## src/rtl/i2c_cmd_seq_pkg.sv

```systemverilog
// i2c_cmd_seq_pkg: shared states, i2c_core register map and status bit positions
package i2c_cmd_seq_pkg;
  typedef enum logic [3:0] {
    S_IDLE, S_HDR_LL, S_HDR_LH, S_DRAIN, S_CFG, S_LOAD, S_KICK,
    S_GAP, S_POLL, S_PWAIT, S_UNLOAD, S_UWAIT, S_URSP, S_STATUS
  } state_e;
  localparam int REG_RST    = 0;
  localparam int REG_START  = 1;
  localparam int REG_ADDR   = 2;
  localparam int REG_SIZE_L = 3;
  localparam int REG_SIZE_H = 4;
  localparam int MEM_OFFSET = 8;
  localparam int ST_DONE    = 0;
  localparam int ST_NO_ACK  = 1;
  localparam int ST_LEN_ERR = 2;
  localparam int ST_TIMEOUT = 3;
endpackage

```

## src/rtl/i2c_cmd_seq_busif.sv

```systemverilog
// i2c_cmd_seq_busif: registered one-cycle bus strobes and read-capture pipeline
module i2c_cmd_seq_busif #(
  parameter int ABUSWIDTH = 16
) (
  input  logic                 clk,
  input  logic                 rst_n,
  input  logic                 req_rd,
  input  logic                 req_wr,
  input  logic [ABUSWIDTH-1:0] req_addr,
  input  logic [7:0]           req_data,
  output logic                 rd_ack,
  output logic [7:0]           rd_data,
  output logic [ABUSWIDTH-1:0] m_add,
  output logic [7:0]           m_data_o,
  input  logic [7:0]           m_data_i,
  output logic                 m_rd,
  output logic                 m_wr
);
  logic [ABUSWIDTH-1:0] add_q, add_d;
  logic [7:0]           dat_q, dat_d;
  logic                 rd_q, rd_d, wr_q, wr_d, rdp_q, rdp_d;
  // a request becomes a strobe next cycle; rdp marks the cycle the core returns read data
  always_comb begin
    add_d = (req_rd || req_wr) ? req_addr : add_q;
    dat_d = req_wr ? req_data : dat_q;
    rd_d  = req_rd;
    wr_d  = req_wr && !req_rd;
    rdp_d = rd_q;
  end
  // strobe and capture registers
  always_ff @(posedge clk or negedge rst_n) begin
    if (!rst_n) begin
      add_q <= '0;
      dat_q <= '0;
      rd_q  <= 1'b0;
      wr_q  <= 1'b0;
      rdp_q <= 1'b0;
    end else begin
      add_q <= add_d;
      dat_q <= dat_d;
      rd_q  <= rd_d;
      wr_q  <= wr_d;
      rdp_q <= rdp_d;
    end
  end
  assign m_add    = add_q;
  assign m_data_o = dat_q;
  assign m_rd     = rd_q;
  assign m_wr     = wr_q;
  assign rd_ack   = rdp_q;
  assign rd_data  = m_data_i;
endmodule

```

## src/rtl/i2c_cmd_seq.sv

```systemverilog
// i2c_cmd_seq: byte-stream command sequencer mastering an i2c_core register/memory map
module i2c_cmd_seq
  import i2c_cmd_seq_pkg::*;
#(
  parameter int ABUSWIDTH = 16,
  parameter int BASEADDR  = 0,
  parameter int MEM_BYTES = 16,
  parameter int POLL_GAP  = 16,
  parameter int TIMEOUT   = 65535
) (
  input  logic                 BUS_CLK,
  input  logic                 BUS_RST_N,
  input  logic [7:0]           CMD_DATA,
  input  logic                 CMD_VALID,
  output logic                 CMD_READY,
  output logic [7:0]           RSP_DATA,
  output logic                 RSP_VALID,
  input  logic                 RSP_READY,
  output logic [ABUSWIDTH-1:0] M_ADD,
  output logic [7:0]           M_DATA_O,
  input  logic [7:0]           M_DATA_I,
  output logic                 M_RD,
  output logic                 M_WR,
  output logic                 BUSY
);
  localparam logic [ABUSWIDTH-1:0] BASE = ABUSWIDTH'(BASEADDR);
  state_e               state_q, state_d;
  logic                 rw_q, rw_d, no_ack_q, no_ack_d, len_err_q, len_err_d, tout_q, tout_d;
  logic                 rsp_valid_q, rsp_valid_d, cmd_ready_q, cmd_ready_d, busy_q, busy_d;
  logic [7:0]           addr_q, addr_d, rsp_data_q, rsp_data_d, req_data, rd_data, st;
  logic [15:0]          len_q, len_d, idx_q, idx_d, gap_q, gap_d, poll_q, poll_d, hdr_len;
  logic                 req_rd, req_wr, rd_ack, acc, last;
  logic [ABUSWIDTH-1:0] req_addr, mem_addr;
  assign acc      = CMD_VALID && cmd_ready_q;
  assign hdr_len  = {CMD_DATA, len_q[7:0]};
  assign last     = idx_q == len_q - 16'd1;
  assign mem_addr = BASE + ABUSWIDTH'(MEM_OFFSET) + ABUSWIDTH'(idx_q);
  // next-state, bus requests and registered-output next values
  always_comb begin
    state_d = state_q; rw_d = rw_q; addr_d = addr_q; len_d = len_q; idx_d = idx_q;
    gap_d = gap_q; poll_d = poll_q; no_ack_d = no_ack_q; len_err_d = len_err_q; tout_d = tout_q;
    rsp_data_d = rsp_data_q; rsp_valid_d = rsp_valid_q;
    req_rd = 1'b0; req_wr = 1'b0; req_addr = BASE; req_data = '0;
    st = '0; st[ST_DONE] = 1'b1; st[ST_NO_ACK] = no_ack_q; st[ST_LEN_ERR] = len_err_q; st[ST_TIMEOUT] = tout_q;
    case (state_q)
      S_IDLE: if (acc) begin addr_d = CMD_DATA; rw_d = CMD_DATA[0]; state_d = S_HDR_LL; end
      S_HDR_LL: if (acc) begin len_d[7:0] = CMD_DATA; state_d = S_HDR_LH; end
      S_HDR_LH: if (acc) begin
        len_d = hdr_len; idx_d = '0;
        if (hdr_len == 16'd0 || int'(hdr_len) > MEM_BYTES) begin
          len_err_d = 1'b1;
          state_d = (rw_q || hdr_len == 16'd0) ? S_STATUS : S_DRAIN;
        end else state_d = S_CFG;
      end
      S_DRAIN: if (acc) begin idx_d = idx_q + 16'd1; if (last) state_d = S_STATUS; end
      S_CFG: begin
        req_wr = 1'b1;
        req_addr = BASE + ABUSWIDTH'(idx_q == 16'd0 ? REG_ADDR : idx_q == 16'd1 ? REG_SIZE_L : REG_SIZE_H);
        req_data = idx_q == 16'd0 ? addr_q : idx_q == 16'd1 ? len_q[7:0] : len_q[15:8];
        idx_d = idx_q == 16'd2 ? 16'd0 : idx_q + 16'd1;
        if (idx_q == 16'd2) state_d = rw_q ? S_KICK : S_LOAD;
      end
      S_LOAD: if (acc) begin
        req_wr = 1'b1; req_addr = mem_addr; req_data = CMD_DATA; idx_d = idx_q + 16'd1;
        if (last) state_d = S_KICK;
      end
      S_KICK: begin
        req_wr = 1'b1; req_addr = BASE + ABUSWIDTH'(REG_START);
        poll_d = '0; gap_d = '0; state_d = S_GAP;
      end
      S_GAP: begin gap_d = gap_q + 16'd1; if (gap_q == 16'(POLL_GAP - 1)) state_d = S_POLL; end
      S_POLL: begin
        req_rd = 1'b1; req_addr = BASE + ABUSWIDTH'(REG_START);
        poll_d = poll_q + 16'd1; state_d = S_PWAIT;
      end
      S_PWAIT: if (rd_ack) begin
        if (rd_data[ST_DONE]) begin
          no_ack_d = rd_data[ST_NO_ACK]; idx_d = '0; state_d = rw_q ? S_UNLOAD : S_STATUS;
        end else if (poll_q == 16'(TIMEOUT)) begin
          tout_d = 1'b1; req_wr = 1'b1; req_addr = BASE + ABUSWIDTH'(REG_RST); state_d = S_STATUS;
        end else begin gap_d = '0; state_d = S_GAP; end
      end
      S_UNLOAD: begin req_rd = 1'b1; req_addr = mem_addr; state_d = S_UWAIT; end
      S_UWAIT: if (rd_ack) begin rsp_data_d = rd_data; rsp_valid_d = 1'b1; state_d = S_URSP; end
      S_URSP: if (RSP_READY) begin
        rsp_valid_d = 1'b0; idx_d = idx_q + 16'd1; state_d = last ? S_STATUS : S_UNLOAD;
      end
      S_STATUS: if (!rsp_valid_q) begin
        rsp_valid_d = 1'b1; rsp_data_d = st;
      end else if (RSP_READY) begin
        rsp_valid_d = 1'b0; no_ack_d = 1'b0; len_err_d = 1'b0; tout_d = 1'b0; state_d = S_IDLE;
      end
      default: state_d = S_IDLE;
    endcase
    cmd_ready_d = state_d inside {S_IDLE, S_HDR_LL, S_HDR_LH, S_DRAIN} ||
                  (state_d == S_LOAD && !(state_q == S_LOAD && acc));
    busy_d = state_d != S_IDLE;
  end
  // state and registered outputs
  always_ff @(posedge BUS_CLK or negedge BUS_RST_N) begin
    if (!BUS_RST_N) begin
      state_q <= S_IDLE; rw_q <= 1'b0; addr_q <= '0; len_q <= '0; idx_q <= '0;
      gap_q <= '0; poll_q <= '0; no_ack_q <= 1'b0; len_err_q <= 1'b0; tout_q <= 1'b0;
      rsp_data_q <= '0; rsp_valid_q <= 1'b0; cmd_ready_q <= 1'b0; busy_q <= 1'b0;
    end else begin
      state_q <= state_d; rw_q <= rw_d; addr_q <= addr_d; len_q <= len_d; idx_q <= idx_d;
      gap_q <= gap_d; poll_q <= poll_d; no_ack_q <= no_ack_d; len_err_q <= len_err_d; tout_q <= tout_d;
      rsp_data_q <= rsp_data_d; rsp_valid_q <= rsp_valid_d; cmd_ready_q <= cmd_ready_d; busy_q <= busy_d;
    end
  end
  i2c_cmd_seq_busif #(.ABUSWIDTH(ABUSWIDTH)) u_busif (
    .clk(BUS_CLK), .rst_n(BUS_RST_N), .req_rd(req_rd), .req_wr(req_wr), .req_addr(req_addr),
    .req_data(req_data), .rd_ack(rd_ack), .rd_data(rd_data), .m_add(M_ADD), .m_data_o(M_DATA_O),
    .m_data_i(M_DATA_I), .m_rd(M_RD), .m_wr(M_WR)
  );
  assign CMD_READY = cmd_ready_q;
  assign RSP_DATA  = rsp_data_q;
  assign RSP_VALID = rsp_valid_q;
  assign BUSY      = busy_q;
endmodule
```

## config.mk

```make
export PLATFORM = ihp-sg13g2
export DESIGN_NAME = i2c_cmd_seq
export DESIGN_NICKNAME = d
export VERILOG_FILES = /design/src/rtl/i2c_cmd_seq_pkg.sv /design/src/rtl/i2c_cmd_seq_busif.sv /design/src/rtl/i2c_cmd_seq.sv
export SDC_FILE = /design/constraint.sdc
export NUM_CORES = 1
export LEC_CHECK = 0
export BUFFER_PORTS_ARGS = -buffer_cell sg13g2_buf_2
export CORE_ASPECT_RATIO = 0.7
export CORE_MARGIN = 24
export CORE_UTILIZATION = 60
export DETAILED_ROUTE_END_ITERATION = 16
export PLACE_DENSITY = 0.92
export SYNTH_ARGS = -nofsm -noshare
export SYNTH_HDL_FRONTEND = slang
export SYNTH_SLANG_ARGS = --single-unit
```

## constraint.sdc

```tcl
create_clock -name BUS_CLK -period 1.81 [get_ports BUS_CLK]
set_input_delay 0.0905 -clock BUS_CLK [delete_from_list [all_inputs] [get_ports BUS_CLK]]
set_output_delay 0.0905 -clock BUS_CLK [all_outputs]
set_load 0.005 [all_outputs]
```

==> results of run 1 <==
synthesized netlist by cell type, types with 6 or more instances:
cell type / count
and2_1: 27
nor2_1: 84
nor3_1: 15
inv_1: 36
buf_4: 9
xnor2_1: 27
nand2_1: 79
nand4_1: 7
and4_1: 6
nand3_1: 26
or2_1: 7
a221oi_1: 9
o21ai_1: 94
nor2b_1: 12
nand2b_1: 12
nor4_1: 23
buf_1: 43
xor2_1: 19
buf_2: 7
a21oi_1: 44
mux2_1: 28
dfrbpq_1: 117
a22oi_1: 17
routing by layer:
| layer | global-route usage [%] | wire (µm) | share of wire (%) | vias to the layer above |
|---|---|---|---|---|
| Metal2 | 25.5 | 13500 | 44 | 3221 |
| Metal3 | 16.9 | 13300 | 43 | 537 |
| Metal4 | 1.20 | 3750 | 12 | 34 |
| Metal5 | 0 | 233 | 0.76 | - |
| Metal1 | - | - | - | 3091 |
stage by stage:
stage	hold slack (ps)	cells	cell area (µm²)
2_1_floorplan	186	774	12100
3_3_place_gp	226	848	12600
3_5_place_dp	222	848	12600
4_1_cts	41.5	927	14400
5_1_grt	40.1	951	14700
6_report	53.2	951	14700
power by group:
group          internal (µW)  switching (µW)
Clock                   2630            1090
Sequential              4470             478
Combinational           1150            1760
Total                   8250            3320
layout make-up:
cell class | instances | area share (%)
sequential | 117 | 39.0
multi-input combinational | 560 | 38.5
timing repair buffer | 178 | 10.5
clock buffer | 49 | 10.2
inverter | 36 | 1.33
clock inverter | 11 | 0.407
how the worst max path moves through the flow:
stage                        start   end  depth (start not counted)
final                     len_q[0]  BUSY                          9
after floorplan           len_q[2]  BUSY                          9
after detailed placement  len_q[3]  BUSY                          8
after global placement    len_q[3]  BUSY                          8
after CTS                 len_q[2]  BUSY                          8
after global routing      len_q[0]  BUSY                          9
cells by family after synthesis:
group,Yosys count,synth area share (%)
DFF,117,47.5
xor gates and xnor gates,46,5.53
buffers and inverters,97,6.21
muxes,29,4.37
AOI/OAI and AO/OA,168,13.4
and+or+nand+nor,317,23.0
cells in the final DEF (no fill, tap or decap):
cell type / netlist / routed
and3_1: 5 / 5
inv_1: 36 / 47
o21ai_1: 94 / 94
nand2b_1: 12 / 12
nand3_1: 26 / 26
nor4_1: 23 / 19
or4_1: 3 / 3
mux2_2: 1 / 1
and4_2: 0 / 1
nor4_2: 4 / 8
nand2_2: 1 / 1
or3_1: 2 / 2
mux2_1: 28 / 28
nand4_1: 7 / 7
buf_1: 43 / 95
xnor2_1: 27 / 27
xor2_1: 19 / 19
and4_1: 6 / 5
a221oi_1: 9 / 9
nand2_1: 79 / 79
dlygate4sd3_1: 0 / 15
nor3_1: 15 / 12
a21oi_1: 44 / 44
a22oi_1: 17 / 17
nor3_2: 1 / 4
dfrbpq_2: 0 / 7
buf_2: 7 / 68
a21o_1: 4 / 4
or2_1: 7 / 7
dfrbpq_1: 117 / 110
and2_1: 27 / 27
nor2b_1: 12 / 12
buf_16: 0 / 16
buf_8: 2 / 33
or3_2: 1 / 1
nor2_2: 1 / 2
nand3b_1: 1 / 1
nor2_1: 84 / 83
worst max-delay path, stage by stage, from the launching register on:
cell and delay (ps):
dfrbpq_2 190, buf_1 100, nor4_2 230, buf_2 160, nand2_1 130, nor4_2 180, nor3_2 110, or4_1 220
a221oi_1 200, nand4_1 180
state kept, by name (all words and copies together) (netlist names), 4 cells and up:
signal	cells
u_busif.m_data_o	8
poll_q	16
u_busif.m_add	16
RSP_DATA	8
gap_q	16
addr_q	8
len_q	16
state_q	4
idx_q	16
what timing repair did:
item / CTS / global route
endpoints found under the hold margin: 40 / 0
setup buffers: 4 / 24
hold buffers: 15 / 0
pin swaps: 1 / 23
resized for setup: 0 / 20
setup endpoints to repair: 1 / 28
==> flow_metrics.env, run 1 <==
export IMPL_outcome="complete, but fails checks"
export IMPL_violations="max-fanout violations, negative setup slack"
export IMPL_timing_final_crit_share_pct=103
export IMPL_grt_pass1_wl_um=45300
export IMPL_via_per_inst=7.24
export IMPL_synth_area_leader_cell="dfrbpq_1"
export IMPL_min_to="no_ack_q"
export IMPL_max_slew_margin_rel_pct=82.8
export IMPL_core_area_um2=19200
export IMPL_timing_max_cap_violations=0
export IMPL_drtIter0Drc=621
export IMPL_max_freq_mhz=537
export IMPL_ys_flop_type="dfrbpq_1"
export IMPL_multi_input_area_um2=5660
export IMPL_netlist_top_cells_area="dfrbpq_1, o21ai_1, nor2_1, nand2_1, mux2_1"
export IMPL_worstReg2RegEnd="BUSY"
export IMPL_routedWlPerCell_um=32.4
export IMPL_pre_cts_ws_ps=30.3
export IMPL_portBuffers=56
export IMPL_io_pins=57
export IMPL_crit_type="register to register"
export IMPL_cts_sinks=117
export IMPL_clock_latency_ps=370
export IMPL_power_total_uw=11600
export IMPL_cts_clk_slew_worst_paths_ps=30
export IMPL_numCtsBuffers=49
export IMPL_p_per_area_nw_per_um2=786
export IMPL_ys_warnings_count=1
export IMPL_rows=30
export IMPL_start_util_pct=62.8
export IMPL_grt_pass1_vias=6460
export IMPL_grt_max_degree=17
export IMPL_setup_viol=2
export IMPL_vias=6883
export IMPL_area_growth_pct=21.9
export IMPL_cp_arrival_ps=2070
export IMPL_cts_tree="built"
export IMPL_hold_path_class="primary input to register"
export IMPL_fin_crit_ps=1860
export IMPL_tap_cell_count=0
export IMPL_crit_required_ps=2020
export IMPL_p_leak_uw=0.409
export IMPL_fin_setup_tns_ps=-63.9
export IMPL_fin_util_pct=76.6
export IMPL_fanout_violations=1
export IMPL_htree_num_levels=5
export IMPL_antenna_cells=0
export IMPL_startpoint_type="register"
export IMPL_antenna_found_initial=0
export IMPL_hold_viol=0
export IMPL_drive_gt1_share_pct=14.9
export IMPL_endpoint_kind="register"
export IMPL_tightestPinTransition_ps=432
export IMPL_ys_ff_latch=117
export IMPL_die_area_um2=36300
export IMPL_fin_skew_ps=8.56
export IMPL_seqCellArea_um2=5740
export IMPL_dr_pass1_iters=5
export IMPL_dpl_hpwl_um=19200
export IMPL_reg2reg_depth=9
export IMPL_cts_path_max_buffers=3
export IMPL_hp_start="M_DATA_I[1]"
export IMPL_hold_depth=3
export IMPL_drc=0
export IMPL_synth_cells=774
export IMPL_grt_remaining_overflow=0
export IMPL_peakVddDrop_uv=9100
export IMPL_drv_slew=0
export IMPL_yosys_area_top_type_share_pct=47.5
export IMPL_grt_use_total_pct=10.6
export IMPL_seq_area_frac_synth_pct=47.5
export IMPL_synth_nets=794
export IMPL_yosysUniqueCellTypes=35
export IMPL_r2r_start="len_q[0]"
export IMPL_final_nets=962
export IMPL_antenna_left=0
export IMPL_grt_setup_unrepaired="yes"
export IMPL_clockRootBuffer="buf_8"
export IMPL_syn_area_um2=12100
export IMPL_r2r_slack_ps=-50
export IMPL_synth_avg_cell_area_um2=15.6
export IMPL_dieHeight_um=167
export IMPL_crit_path_max_fanout=4
export IMPL_gp_congestion=0.532
export IMPL_wirelength_um=30800
export IMPL_fp_dieW_um=218
export IMPL_setup_slack_ps=-52.7
export IMPL_n_fill_cell=724
(Power assumes the default switching activity.)
==> run 2, diff against run 1 <==
Settings changed: CTS_BUF_LIST set to sg13g2_buf_8.
==> run 2 against run 1 <==
Against the previous run:
- the run ends with max-fanout violations unresolved
- setup slack gained 93 ps
- final cell count fell by 1.9%
- sequential power about the same
- critical path type unchanged
- core utilization down 3.0 points
- sequential share of layout area increased by 1.5 points
- first-iteration DRC count shrank 6.6%
- largest power group unchanged
- critical endpoint unchanged
- combinational power is 10% lower
- clock skew rose by 3.4 ps
- non-clock buffer count down 18
==> flow_metrics.env, run 2 (synthesized netlist as in run 1, its figures left out) <==
export IMPL_outcome="complete, but fails checks"
export IMPL_violations="max-fanout violations"
export IMPL_max_slew_margin_rel_pct=81.9
export IMPL_fin_skew_ps=12.0
export IMPL_peakVddDrop_uv=12200
export IMPL_pre_cts_ws_ps=30.3
export IMPL_antenna_cells=0
export IMPL_core_area_um2=19200
export IMPL_dr_pass1_iters=5
export IMPL_dieHeight_um=167
export IMPL_crit_type="register to register"
export IMPL_slowest_delay_ps=260
export IMPL_antenna_found_initial=0
export IMPL_gp_congestion=0.532
export IMPL_cp_arrival_ps=1920
export IMPL_drc=0
export IMPL_fin_setup_tns_ps=0
export IMPL_cts_path_max_buffers=3
export IMPL_grt_setup_unrepaired="yes"
export IMPL_cts_clk_slew_worst_paths_ps=20
export IMPL_tap_cell_count=0
export IMPL_p_leak_uw=0.425
export IMPL_startpoint_type="register"
export IMPL_numCtsBuffers=49
export IMPL_dpl_hpwl_um=19200
export IMPL_grt_remaining_overflow=0
export IMPL_final_common_cell="dfrbpq_1"
export IMPL_drtIter0Drc=580
export IMPL_grt_pass1_vias=6165
export IMPL_cts_sinks=117
export IMPL_p_per_area_nw_per_um2=739
export IMPL_die_area_um2=36300
export IMPL_crit_required_ps=1960
export IMPL_tightestPinTransition_ps=454
export IMPL_setup_viol=0
export IMPL_fp_dieW_um=218
export IMPL_setup_slack_ps=40.7
export IMPL_fin_cells=933
export IMPL_wirelength_um=26700
export IMPL_antenna_left=0
export IMPL_fanout_violations=1
export IMPL_fin_crit_ps=1770
export IMPL_portBuffers=56
export IMPL_timing_max_cap_violations=0
export IMPL_grt_pass1_wl_um=41300
export IMPL_worst_path_max_delay_cell="or4_1"
export IMPL_rows=30
export IMPL_timing_final_crit_share_pct=97.8
export IMPL_endpoint_kind="register"
export IMPL_crit_path_max_fanout=3
export IMPL_drive_gt1_share_pct=13.6
export IMPL_grt_use_total_pct=9.56
export IMPL_hold_viol=0
export IMPL_vias=6339
export IMPL_crit_chain="or4_1, nor4_2, xnor2_1, a221oi_1, or3_1, buf_1, or3_2, mux2_1, nand4_1"
export IMPL_clockRootBuffer="buf_8"
export IMPL_dp_cells=848
export IMPL_area_growth_pct=17.2
export IMPL_routedWlPerCell_um=28.6
export IMPL_power_total_uw=10500
export IMPL_final_cell_mix="dfrbpq_1, o21ai_1, buf_1, nor2_1, nand2_1"
export IMPL_hold_path_class="primary input to register"
export IMPL_final_nets=944
export IMPL_cts_tree="built"
export IMPL_fin_util_pct=73.6
export IMPL_grt_max_degree=17
export IMPL_via_per_inst=6.79
export IMPL_start_util_pct=62.8
export IMPL_clock_latency_ps=310
export IMPL_htree_num_levels=5
export IMPL_drv_slew=0
export IMPL_io_pins=57
export IMPL_cp_top_family="simple AND/OR/NAND/NOR gates"
export IMPL_path_buf_inv=1
export IMPL_max_freq_mhz=565
run 2: cell count changes in the layout (fill, tap and decap cells not counted), sizes merged:
| cell | before | now |
|---|---|---|
| buf | 212 | 198 |
| dlygate4sd3 | 15 | 11 |
run 2: layer usage:
metal,vias up,GRT usage (%),wire length [µm]
Metal1,3061,-,-
Metal5,-,0,36
Metal4,6,0.264,1790
Metal2,2946,22.3,12100
Metal3,326,16.3,12700
run 2: worst register-to-register path, delay by kind of cell (launching register included):
kind | cells | stage delay (ps)
AO/OA/AOI/OAI | 1 | 100
XOR/XNOR | 1 | 140
buffers and inverters | 1 | 90
flip-flops | 1 | 180
multiplexers | 1 | 160
AND/OR/NAND/NOR | 5 | 960
run 2: metrics by stage:
step	cell area, µm²	hold WS, ps
after floorplan	12100	186
after global placement	12600	226
after detailed placement	12600	222
after CTS	13900	2.35
after global routing	14100	4.84
final	14100	38.0
run 2: layout make-up:
class	count	area (µm²)
inverter	36	198
sequential	117	5740
fill	794	5070
clock buffer	49	1160
timing repair buffer	160	1380
clock inverter	11	59.9
multi-input combinational	560	5620
run 2: power breakdown:
group | switching, µW | total [µW] | internal [µW]
Clock | 928 | 2920 | 1990
Combinational | 1530 | 2620 | 1090
Sequential | 455 | 4920 | 4460
run 2: final timing paths:
kind | from | endpoint | slack [ps] | cells after the start
worst max-delay path | len_q[6] | BUSY | 40 | 9
worst min-delay path | CMD_DATA[2] | addr_q[2] | 40 | 2
worst max register to register | len_q[6] | BUSY | 40 | 9
worst min register to register | u_busif.m_rd | u_busif.rd_ack | 230 | 0
max in group asynchronous | BUS_RST_N | idx_q[8] | 740 | 5
min in group asynchronous | BUS_RST_N | len_q[7] | 390 | 2
run 2: repair_timing:
item / CTS / global route
hold buffers: 7 / 4
gates resized for setup: 0 / 6
endpoints found under the hold margin: 7 / 8
setup buffers: 0 / 14
setup endpoints to repair: 0 / 23
==> run 3, diff against run 2 <==
Settings changed: SKIP_CTS_REPAIR_TIMING set to 1, SYNTH_HIERARCHICAL set to 1.
==> run 3 against run 2 <==
Against the previous run:
- hold slack worse by 5.8 ps
- fmax is 5.3% lower
- via count is 0.35% higher
- largest power group unchanged
- combinational power is 9.9% higher
- routed wire length is 2.9% lower
- critical endpoint unchanged
- final cell count is 1.4% higher
- the run ends with max-fanout violations, negative setup slack unresolved
- first-iteration DRC count is 11% higher
==> flow_metrics.env, run 3 <==
export IMPL_crit_path_max_fanout=5
export IMPL_p_per_area_nw_per_um2=739
export IMPL_clkPwrFrac_pct=27.1
export IMPL_syn_area_um2=12700
export IMPL_final_nets=957
export IMPL_via_per_inst=6.72
export IMPL_vias=6361
export IMPL_violations="max-fanout violations, negative setup slack"
export IMPL_synth_cells=806
export IMPL_timing_final_crit_share_pct=103
export IMPL_synth_area_leader_cell="dfrbpq_1"
export IMPL_cts_sinks=117
export IMPL_antenna_left=0
export IMPL_startpoint_type="register"
export IMPL_hold_path_class="primary input to register"
export IMPL_min_to="len_q[2]"
export IMPL_dr_pass1_iters=4
export IMPL_metal3_length_um=12100
export IMPL_fin_util_pct=71.8
export IMPL_outcome="complete, but fails checks"
export IMPL_fp_dieW_um=222
export IMPL_wl_metal2_um=12200
export IMPL_final_common_cell="dfrbpq_1"
export IMPL_crit_required_ps=1960
export IMPL_wirelength_um=25900
export IMPL_synth_nets=826
export IMPL_p_sw_share_pct=28.2
export IMPL_grt_max_degree=17
export IMPL_hold_depth=2
export IMPL_yosys_area_top_type_share_pct=45.3
export IMPL_grt_pass1_wl_um=39700
export IMPL_crit_chain="nor4_2, buf_2, buf_1, a21oi_1, nor4_1, a21oi_1, nor4_2, nand4_1, a221oi_1, nand4_1"
export IMPL_grt_busiest_layer="Metal2"
export IMPL_synth_most_common_cell="dfrbpq_1"
export IMPL_io_pins=57
export IMPL_drc=0
export IMPL_antenna_found_initial=0
export IMPL_core_area_um2=20300
export IMPL_ys_warnings_count=4
export IMPL_hp_start="CMD_DATA[2]"
export IMPL_routedWlPerCell_um=27.3
export IMPL_finalInstanceArea_um2=14600
export IMPL_r2r_slack_ps=-60
export IMPL_portBuffers=56
export IMPL_numCtsBuffers=49
export IMPL_internal_power_uw=7730
export IMPL_crit_type="register to register"
export IMPL_tap_cell_count=0
export IMPL_worst_path_stages=10
export IMPL_cp_arrival_ps=2020
export IMPL_setup_viol=2
export IMPL_grt_use_total_pct=8.90
export IMPL_dieHeight_um=170
export IMPL_use_metal4_pct=0.188
export IMPL_grtUsagemetal3_pct=15.5
export IMPL_fin_setup_tns_ps=-115
export IMPL_crit_start="len_q[2]"
export IMPL_start_util_pct=62.4
export IMPL_area_growth_pct=15.1
export IMPL_metal2_usage_pct=20.4
export IMPL_metal4_length_um=1540
export IMPL_worstReg2RegEnd="BUSY"
export IMPL_clock_latency_ps=300
export IMPL_fanout_violations=1
export IMPL_synth_avg_cell_area_um2=15.7
export IMPL_tightestPinTransition_ps=390
export IMPL_seq_area_frac_synth_pct=45.3
export IMPL_endpoint_kind="register"
export IMPL_dpl_hpwl_um=18400
export IMPL_rows=31
export IMPL_cts_path_max_buffers=3
export IMPL_gp_congestion=0.517
export IMPL_die_area_um2=37600
export IMPL_setup_slack_ps=-57.9
export IMPL_ys_ff_latch=117
export IMPL_power_frac_comb_pct=26.7
export IMPL_antenna_cells=0
export IMPL_drv_slew=0
export IMPL_htree_num_levels=5
export IMPL_worst_path_max_delay_cell="nor4_2"
export IMPL_cp_top_family="simple AND/OR/NAND/NOR gates"
export IMPL_drive_gt1_share_pct=14.7
export IMPL_fin_crit_ps=1870
export IMPL_place_area_um2=13000
export IMPL_hold_viol=0
export IMPL_grt_pass1_vias=6145
export IMPL_n_fill_cell=866
export IMPL_synthTopCellsByCount="dfrbpq_1, o21ai_1, nand2_1"
export IMPL_path_buf_inv=2
export IMPL_grt_remaining_overflow=0
export IMPL_max_freq_mhz=535
export IMPL_p_seq_share_pct=46.2
export IMPL_clockRootBuffer="buf_8"
export IMPL_max_slew_margin_rel_pct=84.4
export IMPL_reg2reg_depth=10
export IMPL_switching_power_uw=3040
export IMPL_peakVddDrop_uv=8080
export IMPL_cts_tree="built"
export IMPL_ys_flop_type="dfrbpq_1"
export IMPL_power_total_uw=10800
export IMPL_p_leak_uw=0.469
export IMPL_r2r_start="len_q[2]"
export IMPL_fin_skew_ps=8.38
export IMPL_cts_clk_slew_worst_paths_ps=20
export IMPL_final_cell_mix="dfrbpq_1, o21ai_1, buf_1, nand2_1, buf_2"
export IMPL_yosysUniqueCellTypes=33
export IMPL_timing_max_cap_violations=0
export IMPL_netlist_top_cells_area="dfrbpq_1, o21ai_1, mux2_1, nand2_1, buf_1"
export IMPL_drtIter0Drc=644
export IMPL_slowest_delay_ps=250
export IMPL_grt_setup_unrepaired="yes"
==> run 3: final cells by class <==
type                    instances  area (µm²)  area share [%]
multi-input cells             572        6010            41.2
flip-flops and latches        117        5740            39.4
repair buffers                160        1410            9.68
clock buffers                  49        1160            7.93
inverters                      37         203            1.39
clock inverters                11        59.9           0.411
==> run 3: worst max path at each step <==
stage                         to
6_report                    BUSY
5_1_grt               state_q[0]
4_1_cts                     BUSY
3_5_place_dp                BUSY
3_3_place_gp                BUSY
2_1_floorplan  u_busif/m_add[15]
==> run 3: routing by layer <==
metal	vias to the layer above	part of all wire, %
Metal1	3151	-
Metal3	304	47
Metal5	-	0.36
Metal4	13	6.0
Metal2	2893	47
==> run 3: cell families after synthesis <==
group,Yosys count,share of synthesized area [%]
AO/OA/AOI/OAI,188,14.3
XOR/XNOR,31,3.55
flip-flops,117,45.3
multiplexers,59,8.66
AND/OR/NAND/NOR,294,20.8
buffers and inverters,117,7.38
==> run 3: per-stage QoR <==
stage                     worst slack, ps  std cells  hold slack [ps]
after floorplan                      19.3        806              188
after global placement               76.7        861              196
after detailed placement            -90.2        861              197
after CTS                           -79.8        921            -26.8
after global routing                 -176        946            0.983
final                               -57.9        946             32.2
==> run 3: power by group through the flow <==
stage	clock network [µW]	registers (µW)	logic, µW
after floorplan	0	4740	2140
after global placement	0	4930	2590
after detailed placement	0	4950	2670
after CTS	2930	4940	2710
after global routing	3090	5040	3150
final	2920	4970	2880
